<file path="config.mk">
export PLATFORM = ihp-sg13g2
export DESIGN_NAME = alu_seq
export DESIGN_NICKNAME = d
export VERILOG_FILES = /design/src/rtl/alu_seq.sv
export SDC_FILE = /design/constraint.sdc
export NUM_CORES = 1
export LEC_CHECK = 0
export ABC_AREA = 1
export ABC_CLOCK_PERIOD_IN_PS = 5900
export BUFFER_PORTS_ARGS = -buffer_cell sg13g2_buf_2
export CORE_UTILIZATION = 65
export DETAILED_ROUTE_END_ITERATION = 10
export GPL_TIMING_DRIVEN = 1
export PLACE_DENSITY = 0.93
export SLEW_MARGIN = 20
export SYNTH_ARGS = -nofsm -noshare
export SYNTH_HDL_FRONTEND = slang
export SYNTH_SLANG_ARGS = --single-unit
</file>
<file path="constraint.sdc">
create_clock -name clk -period 5.9 [get_ports clk]
set_clock_uncertainty 0.05 [all_clocks]
set_input_delay 0.59 -clock clk [delete_from_list [all_inputs] [get_ports clk]]
set_output_delay 0.59 -clock clk [all_outputs]
set_load 0.1 [all_outputs]
</file>
<file path="src/rtl/alu_seq.sv">
`default_nettype none
// ============================================================================
//  Module   : alu_seq
//  Purpose  : Handshaked datapath ALU. Add/sub/and/not and three shifts
//             complete in one cycle; multiply runs as WIDTH shift-add steps.
//             Result and 3-bit status flags are registered.
//  Revision : 1.0  initial release
// ============================================================================
module alu_seq #(
  parameter int WIDTH = 16
) (
  input  logic             clk,
  input  logic             reset,
  input  logic             in_valid,
  output logic             in_ready,
  input  logic [WIDTH-1:0] Ain,
  input  logic [WIDTH-1:0] Bin,
  input  logic [2:0]       ALUop,
  output logic             out_valid,
  output logic [WIDTH-1:0] out,
  output logic [2:0]       Z
);

  localparam int SHW = $clog2(WIDTH);
  localparam int CW  = SHW + 1;   // count must reach WIDTH itself
  localparam int MSB = WIDTH - 1;

  localparam logic [CW-1:0] CNT_INIT = CW'(WIDTH);
  localparam logic [CW-1:0] CNT_ONE  = CW'(1);

  localparam logic [2:0] OP_ADD = 3'b000;
  localparam logic [2:0] OP_SUB = 3'b001;
  localparam logic [2:0] OP_AND = 3'b010;
  localparam logic [2:0] OP_NOT = 3'b011;
  localparam logic [2:0] OP_SHL = 3'b100;
  localparam logic [2:0] OP_SHR = 3'b101;
  localparam logic [2:0] OP_ASR = 3'b110;
  localparam logic [2:0] OP_MUL = 3'b111;

  typedef enum logic [0:0] {
    S_IDLE = 1'b0,
    S_MUL  = 1'b1
  } state_t;

  state_t               state_q, state_d;
  logic [CW-1:0]        count_q, count_d;
  logic [2*WIDTH-1:0]   mcand_q, mcand_d;   // multiplicand, shifted left each step
  logic [WIDTH-1:0]     mplier_q, mplier_d; // multiplier, shifted right each step
  logic [2*WIDTH-1:0]   acc_q, acc_d;
  logic [WIDTH-1:0]     out_q, out_d;
  logic [2:0]           z_q, z_d;
  logic                 vld_q, vld_d;

  logic [SHW-1:0]       shamt;
  logic [WIDTH-1:0]     sc_res;
  logic                 sc_ovf;
  logic [2*WIDTH-1:0]   acc_step;

  assign shamt    = Bin[SHW-1:0];
  assign in_ready = (state_q == S_IDLE);
  assign out_valid = vld_q;
  assign out       = out_q;
  assign Z         = z_q;

  // Single-cycle result and overflow for the non-multiply opcodes
  always_comb begin
    sc_res = '0;
    sc_ovf = 1'b0;
    case (ALUop)
      OP_ADD: begin
        sc_res = Ain + Bin;
        sc_ovf = (Ain[MSB] == Bin[MSB]) && (sc_res[MSB] != Ain[MSB]);
      end
      OP_SUB: begin
        sc_res = Ain - Bin;
        sc_ovf = (Ain[MSB] != Bin[MSB]) && (sc_res[MSB] == Bin[MSB]);
      end
      OP_AND: sc_res = Ain & Bin;
      OP_NOT: sc_res = ~Bin;
      OP_SHL: sc_res = Ain << shamt;
      OP_SHR: sc_res = Ain >> shamt;
      OP_ASR: sc_res = $unsigned($signed(Ain) >>> shamt);
      default: sc_res = '0;
    endcase
  end

  // One shift-add step: add the shifted multiplicand when the multiplier LSB is set
  always_comb begin
    acc_step = mplier_q[0] ? (acc_q + mcand_q) : acc_q;
  end

  // Next-state logic: accept, single-cycle writeback, iterative multiply
  always_comb begin
    state_d  = state_q;
    count_d  = count_q;
    mcand_d  = mcand_q;
    mplier_d = mplier_q;
    acc_d    = acc_q;
    out_d    = out_q;
    z_d      = z_q;
    vld_d    = 1'b0;
    case (state_q)
      S_IDLE: begin
        if (in_valid) begin
          if (ALUop == OP_MUL) begin
            mcand_d  = {{WIDTH{1'b0}}, Ain};
            mplier_d = Bin;
            acc_d    = '0;
            count_d  = CNT_INIT;
            state_d  = S_MUL;
          end else begin
            out_d = sc_res;
            z_d   = {sc_ovf, sc_res[MSB], (sc_res == '0)};
            vld_d = 1'b1;
          end
        end
      end
      S_MUL: begin
        acc_d    = acc_step;
        mcand_d  = mcand_q << 1;
        mplier_d = mplier_q >> 1;
        count_d  = count_q - CNT_ONE;
        if (count_q == CNT_ONE) begin
          out_d   = acc_step[WIDTH-1:0];
          z_d     = {(|acc_step[2*WIDTH-1:WIDTH]), acc_step[MSB],
                     (acc_step[WIDTH-1:0] == '0)};
          vld_d   = 1'b1;
          state_d = S_IDLE;
        end
      end
      default: state_d = S_IDLE;
    endcase
  end

  // State register; reset also aborts any multiply in flight
  always_ff @(posedge clk) begin
    if (reset) begin
      state_q  <= S_IDLE;
      count_q  <= '0;
      mcand_q  <= '0;
      mplier_q <= '0;
      acc_q    <= '0;
      out_q    <= '0;
      z_q      <= '0;
      vld_q    <= 1'b0;
    end else begin
      state_q  <= state_d;
      count_q  <= count_d;
      mcand_q  <= mcand_d;
      mplier_q <= mplier_d;
      acc_q    <= acc_d;
      out_q    <= out_d;
      z_q      <= z_d;
      vld_q    <= vld_d;
    end
  end

endmodule
`default_nettype wire

</file>
# After elaboration in Yosys (flattened, before gate mapping)
# Cells that the tools add are included.
# classes
addsub,4
eq_ne,16
shifts,3
mux,31
bitwise_logic,3
n_reduce_logical,8
# op_table
operator,n
two-way mux 32 bit,5
case mux 32 bit (2 select lines),2
case mux 16 bit (7 select lines),1
two-way mux 16 bit,5
case mux 16 bit (2 select lines),2
adder 32 bit,1
zero test 16 bit,2
adder 16 bit,1
AND 16 bit,1
NOT 16 bit,1
OR reduction 16 bit,1
<< shifter 16 x 4 -> 16 bit,1
>> shifter 16 x 4 -> 16 bit,1
>>> shifter 16 x 4 -> 16 bit,1
subtractor 16 bit,1
== test 3 bit (second input constant),4
two-way mux 5 bit,2
case mux 5 bit (2 select lines),1
two-way mux 3 bit,3
== test 3 x 2 -> 1 bit (second input constant),2
two-way mux 1 bit,6
case mux 1 bit (2 select lines),3
case mux 3 bit (2 select lines),1
== test 5 x 1 -> 1 bit (second input constant),1
11 further kinds,16
# word_totals
ff_bits,106
in_bits,38
elab_cells,73

# Logic depth before layout (Yosys ltp)
# Gate-level depths: netlist (run 1).
# logic_depth
ltp_word,7
depth_mapped,39
ltp_nobuf,39

# Worst setup path after synthesis (run 1)
# OpenSTA, ideal clock, no wires.
# synth_timing
kind,input-to-reg
startpoint,input Bin[1]
endpoint,register z_q[2] (netlist: Z[2])
setup_time_ns,0.122
arrival_time_ns,2.891
required_ns,5.728
path_slack_ns,2.838
stages,32
n_path_buf,1
path_cell_list,buf_8 xnor2_1 nor2_1 nor2_2 a21oi_2 inv_1 a21oi_1 inv_1 a21oi_2 inv_1 a21oi_2 inv_1 a21oi_2 inv_1 a21oi_2 inv_1 a21oi_2 inv_1 a21oi_2 a21oi_2 o21ai_1 a21oi_2 o21ai_1 inv_1 o21ai_1 nand2_1 nor2b_1 a21oi_1 nor2b_2 a21oi_2 nand2_2 a21oi_2
# synth_via
elab_chain_cells,7
word_cells_on_any_way,10
cone_classes,2 x add/sub; 2 x eq/ne; 4 x mux; 2 x reduce/logical
# synth_lines
element,line,source
start: declaration,17,"input logic [WIDTH-1:0] Bin,"
subtractor 16 bit / adder 16 bit (equally long branches),"75, 71",
== test 1 bit / inequality test 1 bit (equally long branches),"76, 72",
"logical AND 1 bit, on equally long branches","76, 72",
case mux 1 bit (2 select lines) *,69,case (ALUop)
two-way mux 3 bit *,105,if (ALUop == OP_MUL) begin
two-way mux 3 bit *,104,if (in_valid) begin
case mux 3 bit (2 select lines) *,102,case (state_q)
end signal: assignment,153,z_q <= z_d;
end: declaration,51,"logic [2:0] z_q, z_d;"
# Every way passes the cells marked *; elsewhere a longest branch is shown, timed or not. The select of a mux whose other input is x is not followed.
# A chain may end at the register's enable or synchronous reset.

# Worst setup path after layout (run 1)
# layout_timing
startpoint,register mcand_q[0]
endpoint,register z_q[2] (netlist: Z[2])
# layout_via
elab_chain_cells,5
# layout_lines
element,line,source
start: declaration,47,"logic [2*WIDTH-1:0] mcand_q, mcand_d;"
start signal: assignment,149,mcand_q <= mcand_d;
adder 32 bit,89,acc_step = mplier_q[0] ? (acc_q + mcand_q) : acc_q;
two-way mux 32 bit,89,
OR reduction 16 bit,125,"z_d = {(|acc_step[2*WIDTH-1:WIDTH]), acc_step[MSB],"
two-way mux 3 bit,123,if (count_q == CNT_ONE) begin
case mux 3 bit (2 select lines),102,
# No other way between the ends. The select of a mux whose other input is x is not followed.

==> metrics.yaml, run 1 <==
start_util: 0.6690
grt_start_max_net_pins: 17
synthFlopType: "dfrbpq_1"
reg2reg_slack_ns: 2.43
cap_violations: 0
cts-root-buf: "buf_8"
multiInputGateArea_um2: 9567
place_worst_setup_slack_ns: 2.280
hold_viol_final: 0
cts_htree_levels: 4
p_per_area_nw_per_um2: 105.0
synth_area_leaders: "dfrbpq_1 31%, nand2_1 12%, a21oi_1 9.7%"
route.detailed.drc: 0
setup_viol: 0
synthTopCellsByCount: "264 x nand2_1, 193 x inv_1, 190 x nor2_1"
critPathLaunchType: "flip-flop"
worstSetupPathType: "reg -> reg"
status: "finished, violations left"
relSlewSlack: 0.8483
cts_setup_buffers: 0
rows: 41
syn_to_final_growth_pct: 12.14
vias_per_cell: 6.396
crit_arrival_ns: 3.59
avgSynthCellArea_um2: 11.34
hpwlAfterDp_mm: 30.30
fin_crit_ns: 3.470
io_buffer_count: 58
yosysMostFrequentCell: "nand2_1"
crit_top_cell: "nand2_2"
wirelength_mm: 38.84
max_stage_delay_ns: 0.25
register_area_um2: 5144
detail-route-antenna-nets: 0
final_max_slew_viol_count: 0
violations: "fanout limit"
tightestPinTransition_ns: 0.3803
finalWorstSetupSlack_ns: 2.430
fin_crit_sh: 0.5881
hold_path.startpoint: "mplier_q[9]$_SDFFE_PP0P_"
diodes: 0
placed_cells: 1626
io-pin-count: 59
grt.metal4_usage: 0.01017
grt.overflow.total: 0
finalNonFillerCells: 1650
cts_buffers: 17
cts_resized: 0
synth_top_cell_by_area: "dfrbpq_1"
leakagePower_nw: 482.1
via_count: 10553
use_metal2: 0.3601
cts_tree: "done"
required_ns: 6.02
grt_use_metal3: 0.2042
syn_inst: 1453
yosysWarnings: 1
r2r-start: "mcand_q[0]$_SDFFE_PP0P_"
cp-end-kind: "flip-flop"
busiest_layer: "Metal2"
drv_fanout: 1
fmax_ghz: 0.2882
grt_antenna_before_repair: 0
synth_top_area_frac: 0.3123
drive_gt1_frac: 0.08182
fin_setup_tns_ns: 0
ys_seq_area_frac: 0.3123
ys_types: 38
rsz0062_at_grt: "false"
wl_per_cell_um: 23.54
hold_class: "reg -> reg"
syn_area_um2: 16470
timing.hold.ws_ns: 0.2520
firstDrtPassIters: 5
die_x_um: 194.2
critPathLaunch: "mcand_q[0]$_SDFFE_PP0P_"
finalWeightedCongestion: 0.5557
crit_fanout: 4
die-area_um2: 37710
cts.sinks: 105
track_usage: 0.1393
synth_seq_cells: 105
tap_cells: 0
hold_buffers: 0
clockBufferDepth: 2
die_y_um: 194.2
cpMaxStageDelayCell: "dfrbpq_1"
nNetsFinal: 1683
coreArea_um2: 24620
peakVddDrop_mv: 1.763
num-fill-cells: 1166
grt_pass1_wl_mm: 62.01
drt-initial-drc-count: 1031
grt_pass1_vias: 9785
clkTransAtPathRegs_ns: 0.03
insertion_delay_ns: 0.30
-- per-layer routing --
metal   vias up  routed length [um]
Metal1     5092                   -
Metal2     4680               18300
Metal3      761               15770
Metal4       20                4665
Metal5        -                  94
-- metrics by stage --
step,total power [mW],util,instance area (um2)
3_3_place_gp,1.303,0.7182,17690
4_1_cts,1.934,0.7502,18470
3_5_place_dp,1.311,0.7182,17690
6_report,1.939,0.7502,18470
5_1_grt,1.995,0.7502,18470
2_1_floorplan,1.234,-,17230
-- critical path: cells and delay by family (launching register included) --
kind | cells | cell delay (ns)
XOR/XNOR | 1 | 0.11
flip-flops | 1 | 0.25
AO/OA/AOI/OAI | 3 | 0.32
AND/OR/NAND/NOR | 32 | 2.59
-- cells by family after synthesis --
kind of cell,after synthesis,share of synthesized area
AND/OR/NAND/NOR,684,0.3369
multiplexers,4,0.004406
AO/OA/AOI/OAI,367,0.2192
other,1,0.0004406
buffers and inverters,269,0.1065
XOR/XNOR,23,0.02027
flip-flops,105,0.3123
-- state kept, by name (all words and copies together), names as in the netlist --
signal and count:
out_valid 1, mcand_q 32, acc_q 32, count_q 5, out 15, mplier_q 16, state_q 1, Z 3
-- power by group --
part,total (mW),switching [mW],internal [mW]
clock,0.624,0.214,0.409
combinational,0.302,0.217,0.0850
sequential,1.01,0.0149,0.998
-- path summary, 6_finish.rpt --
kind,end,depth (start not counted)
max reg2reg,Z[2]$_SDFFE_PP0P_,36
min reg2reg,mplier_q[9]$_SDFFE_PP0P_,2
max,Z[2]$_SDFFE_PP0P_,36
min,mplier_q[9]$_SDFFE_PP0P_,2
-- placed cells by master, fill, tap and decap left out, types with 4 or more instances in the layout --
cell type  Yosys  layout
nand2_1      264     264
inv_1        193     200
nor2_1       190     190
a21oi_1      176     176
o21ai_1      112     112
dfrbpq_1     105     105
tiehi          1     105
buf_1         62      85
nand3_1       67      67
buf_2          2      58
nand2b_1      41      41
a22oi_1       39      39
nand2_2       35      35
a221oi_1      24      24
nor3_1        22      22
nor2b_1       17      17
buf_16         0      16
a21oi_2       13      13
xor2_1        12      12
xnor2_1       11      11
or2_1          9       9
and2_1         8       8
nor4_1         6       6
nand4_1        6       6
nand2b_2       5       5
mux2_1         4       4
-- final cells by class --
type | count | share of cell area
Timing Repair Buffer | 143 | 0.06188
Tie cell | 105 | 0.04125
Clock inverter | 7 | 0.002063
Inverter | 195 | 0.05785
Multi-Input combinational cell | 1078 | 0.5179
Clock buffer | 17 | 0.04057
Sequential cell | 105 | 0.2785
No activity file was read; power rests on OpenSTA's default activity.
==> run 2: changes to the inputs <==
--- a/config.mk
+++ b/config.mk
@@ -6,12 +6,12 @@
 export NUM_CORES = 1
 export LEC_CHECK = 0
 export ABC_AREA = 1
-export ABC_CLOCK_PERIOD_IN_PS = 5900
+export ABC_CLOCK_PERIOD_IN_PS = 3500
 export BUFFER_PORTS_ARGS = -buffer_cell sg13g2_buf_2
-export CORE_UTILIZATION = 65
+export CORE_UTILIZATION = 63
 export DETAILED_ROUTE_END_ITERATION = 10
 export GPL_TIMING_DRIVEN = 1
-export PLACE_DENSITY = 0.93
+export PLACE_DENSITY = 0.9
 export SLEW_MARGIN = 20
 export SYNTH_ARGS = -nofsm -noshare
 export SYNTH_HDL_FRONTEND = slang
==> constraint.sdc (replaced) <==
create_clock -name clk -period 3.5 [get_ports clk]
set_clock_uncertainty 0.05 [all_clocks]
set_input_delay 0.35 -clock clk [delete_from_list [all_inputs] [get_ports clk]]
set_output_delay 0.35 -clock clk [all_outputs]
set_load 0.1 [all_outputs]
==> metrics.yaml, run 2 (synthesized netlist as in run 1, its figures left out) <==
wl_metal2_mm: 18.10  # was 18.30 mm
p_per_area_nw_per_um2: 175.8  # was 105.0 nW/um2
hold_viol_final: 0  # unchanged
nNetsFinal: 1694  # was 1683
vias_per_cell: 6.256  # was 6.396
p_sw_frac: 0.2279  # was 0.2298
detail-route-antenna-nets: 0  # unchanged
start_util: 0.6434  # was 0.6690
tightestPinTransition_ns: 0.4038  # was 0.3803 ns
r2r-start: "mcand_q[1]$_SDFFE_PP0P_"  # was mcand_q[0]$_SDFFE_PP0P_
crit_fanout: 4  # unchanged
insertion_delay_ns: 0.30  # about the same
finalWeightedCongestion: 0.5660  # was 0.5557
status: "finished, violations left"  # unchanged
grt.overflow.total: 0  # unchanged
wl_metal4_mm: 3.917  # was 4.665 mm
cts.sinks: 105  # unchanged
cp-end-kind: "flip-flop"  # unchanged
fmax_ghz: 0.3071  # was 0.2882 GHz
hold_buffers: 0  # unchanged
relSlewSlack: 0.8390  # was 0.8483
grt_start_max_net_pins: 17  # unchanged
cap_violations: 0  # unchanged
track_usage: 0.1295  # was 0.1393
peakVddDrop_mv: 4.029  # was 1.763 mV
route.detailed.drc: 0  # unchanged
clkTransAtPathRegs_ns: 0.03  # about the same
leakagePower_nw: 527.0  # was 482.1 nW
critPathLaunch: "mcand_q[1]$_SDFFE_PP0P_"  # was mcand_q[0]$_SDFFE_PP0P_
cts_buffers: 17  # unchanged
seqPwrFrac: 0.523  # about the same
wl_per_cell_um: 22.73  # was 23.54 um
die_x_um: 196.7  # was 194.2 um
max_stage_delay_ns: 0.22  # was 0.25 ns
io_buffer_count: 58  # unchanged
grt_antenna_before_repair: 0  # unchanged
cpMaxStageDelayCell: "dfrbpq_1"  # unchanged
io-pin-count: 59  # unchanged
tap_cells: 0  # unchanged
drt-initial-drc-count: 920  # was 1031
register_area_um2: 5149  # was 5144 um2
fin_crit_sh: 0.9302  # was 0.5881
combPwrFrac: 0.155  # was 0.156
rows: 42  # was 41
die_y_um: 196.7  # was 194.2 um
crit_end: "Z[2]$_SDFFE_PP0P_"  # unchanged
via_count: 10392  # was 10553
metal3_length_mm: 15.72  # was 15.77 mm
drive_gt1_frac: 0.08308  # was 0.08182
cts-root-buf: "buf_8"  # unchanged
grt_pass1_vias: 9625  # was 9785
layout_common_cells: "264 x nand2_1, 200 x inv_1, 190 x nor2_1"  # unchanged
violations: "fanout limit"  # unchanged
syn_to_final_growth_pct: 12.66  # was 12.14%
crit_top_cell: "nand2_2"  # unchanged
top_regs: "acc_q x32, mcand_q x32, mplier_q x16"  # unchanged
grt_pass1_wl_mm: 59.68  # was 62.01 mm
hold_class: "in -> reg"  # was reg -> reg
die-area_um2: 38690  # was 37710 um2
layout_commonest_cell: "nand2_1"  # unchanged
drv_fanout: 1  # unchanged
crit_arrival_ns: 3.38  # was 3.59 ns
reg2reg_slack_ns: 0.24  # was 2.43 ns
worstSetupPathType: "reg -> reg"  # unchanged
fin_crit_ns: 3.256  # was 3.470 ns
multiInputGateArea_um2: 9567  # unchanged
clockBufferDepth: 2  # unchanged
firstDrtPassIters: 5  # unchanged
cts_tree: "done"  # unchanged
p_switching_uw: 743.2  # was 445.4 uW
critPathLaunchType: "flip-flop"  # unchanged
hpwlAfterDp_mm: 30.29  # was 30.30 mm
hold_depth: 2  # unchanged
r2r-end: "Z[2]$_SDFFE_PP0P_"  # unchanged
wirelength_mm: 37.76  # was 38.84 mm
final_max_slew_viol_count: 0  # unchanged
cts_htree_levels: 4  # unchanged
num-fill-cells: 1301  # was 1166
required_ns: 3.63  # was 6.02 ns
clkPwrFrac: 0.322  # about the same
power_mw: 3.262  # was 1.939 mW
setup_viol: 0  # unchanged
fin_setup_tns_ns: 0  # unchanged
intPower_mw: 2.518  # was 1.493 mW
reg2reg_depth: 36  # unchanged
diodes: 0  # unchanged
coreArea_um2: 25600  # was 24620 um2
[run 2: stage by stage]
| step | cells | hold slack, ns | area (um2) | worst slack, ns | util |
|---|---|---|---|---|---|
| floorplan | 1557 | 0.2285 | 17230 | 0.6776 | - |
| global placement | 1632 | 0.2438 | 17730 | 0.4095 | 0.6924 |
| detailed placement | 1632 | 0.2421 | 17730 | 0.2632 | 0.6924 |
| CTS | 1656 | 0.1901 | 18520 | 0.2113 | 0.7231 |
| global route | 1661 | 0.1822 | 18560 | -0.002220 | 0.7248 |
| finish | 1661 | 0.2074 | 18560 | 0.2441 | 0.7248 |
[run 2: worst min path at each step]
stage                                         start                         to  slack (ns)
after floorplan              acc_q[31]$_SDFFE_PP0P_     acc_q[31]$_SDFFE_PP0P_        0.23
after global placement    mplier_q[14]$_SDFFE_PP0P_  mplier_q[14]$_SDFFE_PP0P_        0.24
after detailed placement   mplier_q[4]$_SDFFE_PP0P_   mplier_q[4]$_SDFFE_PP0P_        0.24
after CTS                                     reset        out[0]$_SDFFE_PP0P_        0.19
after global routing                          reset        out[0]$_SDFFE_PP0P_        0.18
final                                         reset        out[0]$_SDFFE_PP0P_        0.21
[run 2: cell type report]
cell class                      instances  share of cell area
Clock inverter                          7            0.002053
Inverter                              195             0.05759
Multi-Input combinational cell       1078              0.5155
Clock buffer                           17             0.04038
Tie cell                              105             0.04106
Timing Repair Buffer                  154             0.06590
Sequential cell                       105              0.2775
[run 2: critical path: cells and delay by family, from the launching register on]
kind	cells	cell delay, ns
simple gates	32	2.50
compound gates	3	0.28
flops	1	0.22
buf+inv	1	0.10
[run 2: power by group through the flow]
| stage | combinational [mW] | clock, mW | sequential [mW] |
|---|---|---|---|
| 2_1_floorplan | 0.306 | 0 | 1.77 |
| 3_3_place_gp | 0.477 | 0 | 1.72 |
| 3_5_place_dp | 0.488 | 0 | 1.72 |
| 4_1_cts | 0.493 | 1.06 | 1.71 |
| 5_1_grt | 0.552 | 1.11 | 1.71 |
| 6_report | 0.505 | 1.05 | 1.71 |
[run 2: routing by layer]
layer,track usage,share of wire,vias up
Metal5,0,0.00042,-
Metal3,0.1903,0.42,606
Metal1,-,-,5131
Metal2,0.3348,0.48,4647
Metal4,0.01031,0.10,8
[run 2: repair_timing]
item | in CTS | in global routing
gates resized for setup | 0 | 3
hold endpoints to repair | 0 | 0
setup buffers | 0 | 5
setup endpoints to repair | 0 | 2
==> run 3: changes to the inputs <==
--- a/config.mk
+++ b/config.mk
@@ -8,10 +8,12 @@
 export ABC_AREA = 1
 export ABC_CLOCK_PERIOD_IN_PS = 3500
 export BUFFER_PORTS_ARGS = -buffer_cell sg13g2_buf_2
-export CORE_UTILIZATION = 63
+export CORE_UTILIZATION = 64
+export CTS_BUF_LIST = sg13g2_buf_4
 export DETAILED_ROUTE_END_ITERATION = 10
 export GPL_TIMING_DRIVEN = 1
-export PLACE_DENSITY = 0.9
+export PLACE_DENSITY = 0.91
+export RECOVER_POWER = 100
 export SLEW_MARGIN = 20
 export SYNTH_ARGS = -nofsm -noshare
 export SYNTH_HDL_FRONTEND = slang
==> metrics.yaml, run 3 (synthesized netlist as in run 1, its figures left out) <==
cts_htree_levels: 4  # unchanged
crit_top_cell: "nand2_2"  # unchanged
tightestPinTransition_ns: 0.4245  # was 0.4038 ns
rows: 42  # unchanged
route.detailed.drc: 0  # unchanged
die_x_um: 195.4  # was 196.7 um
finalWorstSetupSlack_ns: 0.2509  # was 0.2441 ns
fin_setup_tns_ns: 0  # unchanged
grt_start_max_net_pins: 17  # unchanged
vias_per_cell: 6.035  # was 6.256
num-fill-cells: 1366  # was 1301
status: "finished, violations left"  # unchanged
drive_gt1_frac: 0.06615  # was 0.08308
finalNonFillerCells: 1663  # was 1661
max_stage_delay_ns: 0.23  # was 0.22 ns
finalWeightedCongestion: 0.5494  # was 0.5660
relSlewSlack: 0.8307  # was 0.8390
crit_fanout: 4  # unchanged
cts.sinks: 105  # unchanged
fmax_ghz: 0.3078  # was 0.3071 GHz
layout_commonest_cell: "nand2_1"  # unchanged
detail-route-antenna-nets: 0  # unchanged
grt_antenna_before_repair: 0  # unchanged
violations: "fanout limit"  # unchanged
placed_cells: 1635  # was 1632
timing.hold.ws_ns: 0.1529  # was 0.2074 ns
firstDrtPassIters: 4  # was 5
cts-root-buf: "buf_4"  # was buf_8
die_y_um: 195.4  # was 196.7 um
setup_viol: 0  # unchanged
cp_top_family: "simple AND/OR/NAND/NOR gates"  # unchanged
grt_pass1_wl_mm: 58.18  # was 59.68 mm
place_worst_setup_slack_ns: 0.2802  # was 0.2632 ns
p_per_area_nw_per_um2: 146.9  # was 175.8 nW/um2
hold_path.startpoint: "reset"  # unchanged
required_ns: 3.63  # about the same
fin_crit_sh: 0.9283  # was 0.9302
nNetsFinal: 1696  # was 1694
io_buffer_count: 58  # unchanged
hold_viol_final: 0  # unchanged
track_usage: 0.1257  # was 0.1295
peakVddDrop_mv: 4.575  # was 4.029 mV
hold_depth: 2  # unchanged
cts_tree: "done"  # unchanged
drv_fanout: 1  # unchanged
top_regs: "acc_q x32, mcand_q x32, mplier_q x16"  # unchanged
leakagePower_nw: 518.1  # was 527.0 nW
grt_pass1_vias: 9610  # was 9625
via_count: 10036  # was 10392
holdPathEnd: "out[9]$_SDFFE_PP0P_"  # was out[0]$_SDFFE_PP0P_
clkTransAtPathRegs_ns: 0.05  # was 0.03 ns
critPathLaunchType: "flip-flop"  # unchanged
wirelength_mm: 36.26  # was 37.76 mm
die-area_um2: 38190  # was 38690 um2
crit_arrival_ns: 3.38  # about the same
io-pin-count: 59  # unchanged
reg2reg_slack_ns: 0.25  # was 0.24 ns
diodes: 0  # unchanged
hold_buffers: 0  # unchanged
cap_violations: 0  # unchanged
syn_to_final_growth_pct: 9.362  # was 12.66%
r2r-end: "Z[2]$_SDFFE_PP0P_"  # unchanged
clockBufferDepth: 2  # unchanged
hold_class: "in -> reg"  # unchanged
fin_crit_ns: 3.249  # was 3.256 ns
hpwlAfterDp_mm: 29.99  # was 30.29 mm
cp-end-kind: "flip-flop"  # unchanged
tap_cells: 0  # unchanged
grt.overflow.total: 0  # unchanged
drt-initial-drc-count: 794  # was 920
wl_per_cell_um: 21.80  # was 22.73 um
cp_num_buf_inv: 0  # was 1
layout_common_cells: "267 x nand2_1, 201 x inv_1, 190 x nor2_1"  # was 264 x nand2_1, 200 x inv_1, 190 x nor2_1
insertion_delay_ns: 0.30  # about the same
worstSetupPathType: "reg -> reg"  # unchanged
final_max_slew_viol_count: 0  # unchanged
cpMaxStageDelayCell: "dfrbpq_1"  # unchanged
cts_buffers: 17  # unchanged
r2r-start: "mcand_q[1]$_SDFFE_PP0P_"  # unchanged
coreArea_um2: 25380  # was 25600 um2
reg2reg_depth: 36  # unchanged
start_util: 0.6491  # was 0.6434
-- run 3: layer usage --
metal | share of wire | vias up | wire length (um) | global-route usage
Metal1 | - | 5120 | - | -
Metal2 | 0.48 | 4456 | 17540 | 0.3127
Metal3 | 0.44 | 451 | 16070 | 0.1968
Metal4 | 0.072 | 9 | 2603 | 0.006837
Metal5 | 0.0012 | - | 45 | 0
-- run 3: how the worst max path moves through the flow --
stage                                  startpoint                end  cells past startpoint
after global routing      mcand_q[2]$_SDFFE_PP0P_  Z[2]$_SDFFE_PP0P_                     35
after global placement    mcand_q[0]$_SDFFE_PP0P_  Z[2]$_SDFFE_PP0P_                     35
final                     mcand_q[1]$_SDFFE_PP0P_  Z[2]$_SDFFE_PP0P_                     36
after detailed placement  mcand_q[0]$_SDFFE_PP0P_  Z[2]$_SDFFE_PP0P_                     36
after floorplan                            Bin[1]  Z[2]$_SDFFE_PP0P_                     32
after CTS                 mcand_q[0]$_SDFFE_PP0P_  Z[2]$_SDFFE_PP0P_                     36
-- run 3: stage by stage --
step / area [um2] / power [mW] / util
after global placement: 17750 / 2.198 / 0.6995
after global routing: 18020 / 2.746 / 0.7099
final: 18020 / 2.647 / 0.7099
after floorplan: 17230 / 2.080 / -
after detailed placement: 17750 / 2.214 / 0.6995
after CTS: 18040 / 2.649 / 0.7107
-- run 3: timing repair --
| action | 4_1_cts | 5_1_grt |
|---|---|---|
| resized for setup | 0 | 3 |
| setup buffers | 0 | 4 |
| endpoints found under the setup margin | 0 | 1 |
-- run 3: final cells by class --
type | instances | area (um2) | area share
tie cells | 105 | 762.0 | 0.04230
clock inverters | 7 | 38.10 | 0.002115
repair buffers | 156 | 1196 | 0.06637
flip-flops and latches | 105 | 5146 | 0.2856
inverters | 195 | 1063 | 0.05902
clock buffers | 17 | 246.8 | 0.01370
multi-input cells | 1078 | 9564 | 0.5309
-- run 3: where the power goes --
| part | internal (mW) | switching, mW | total, mW |
|---|---|---|---|
| clock network | 0.184 | 0.264 | 0.448 |
| logic | 0.140 | 0.362 | 0.502 |
| registers | 1.67 | 0.0229 | 1.70 |
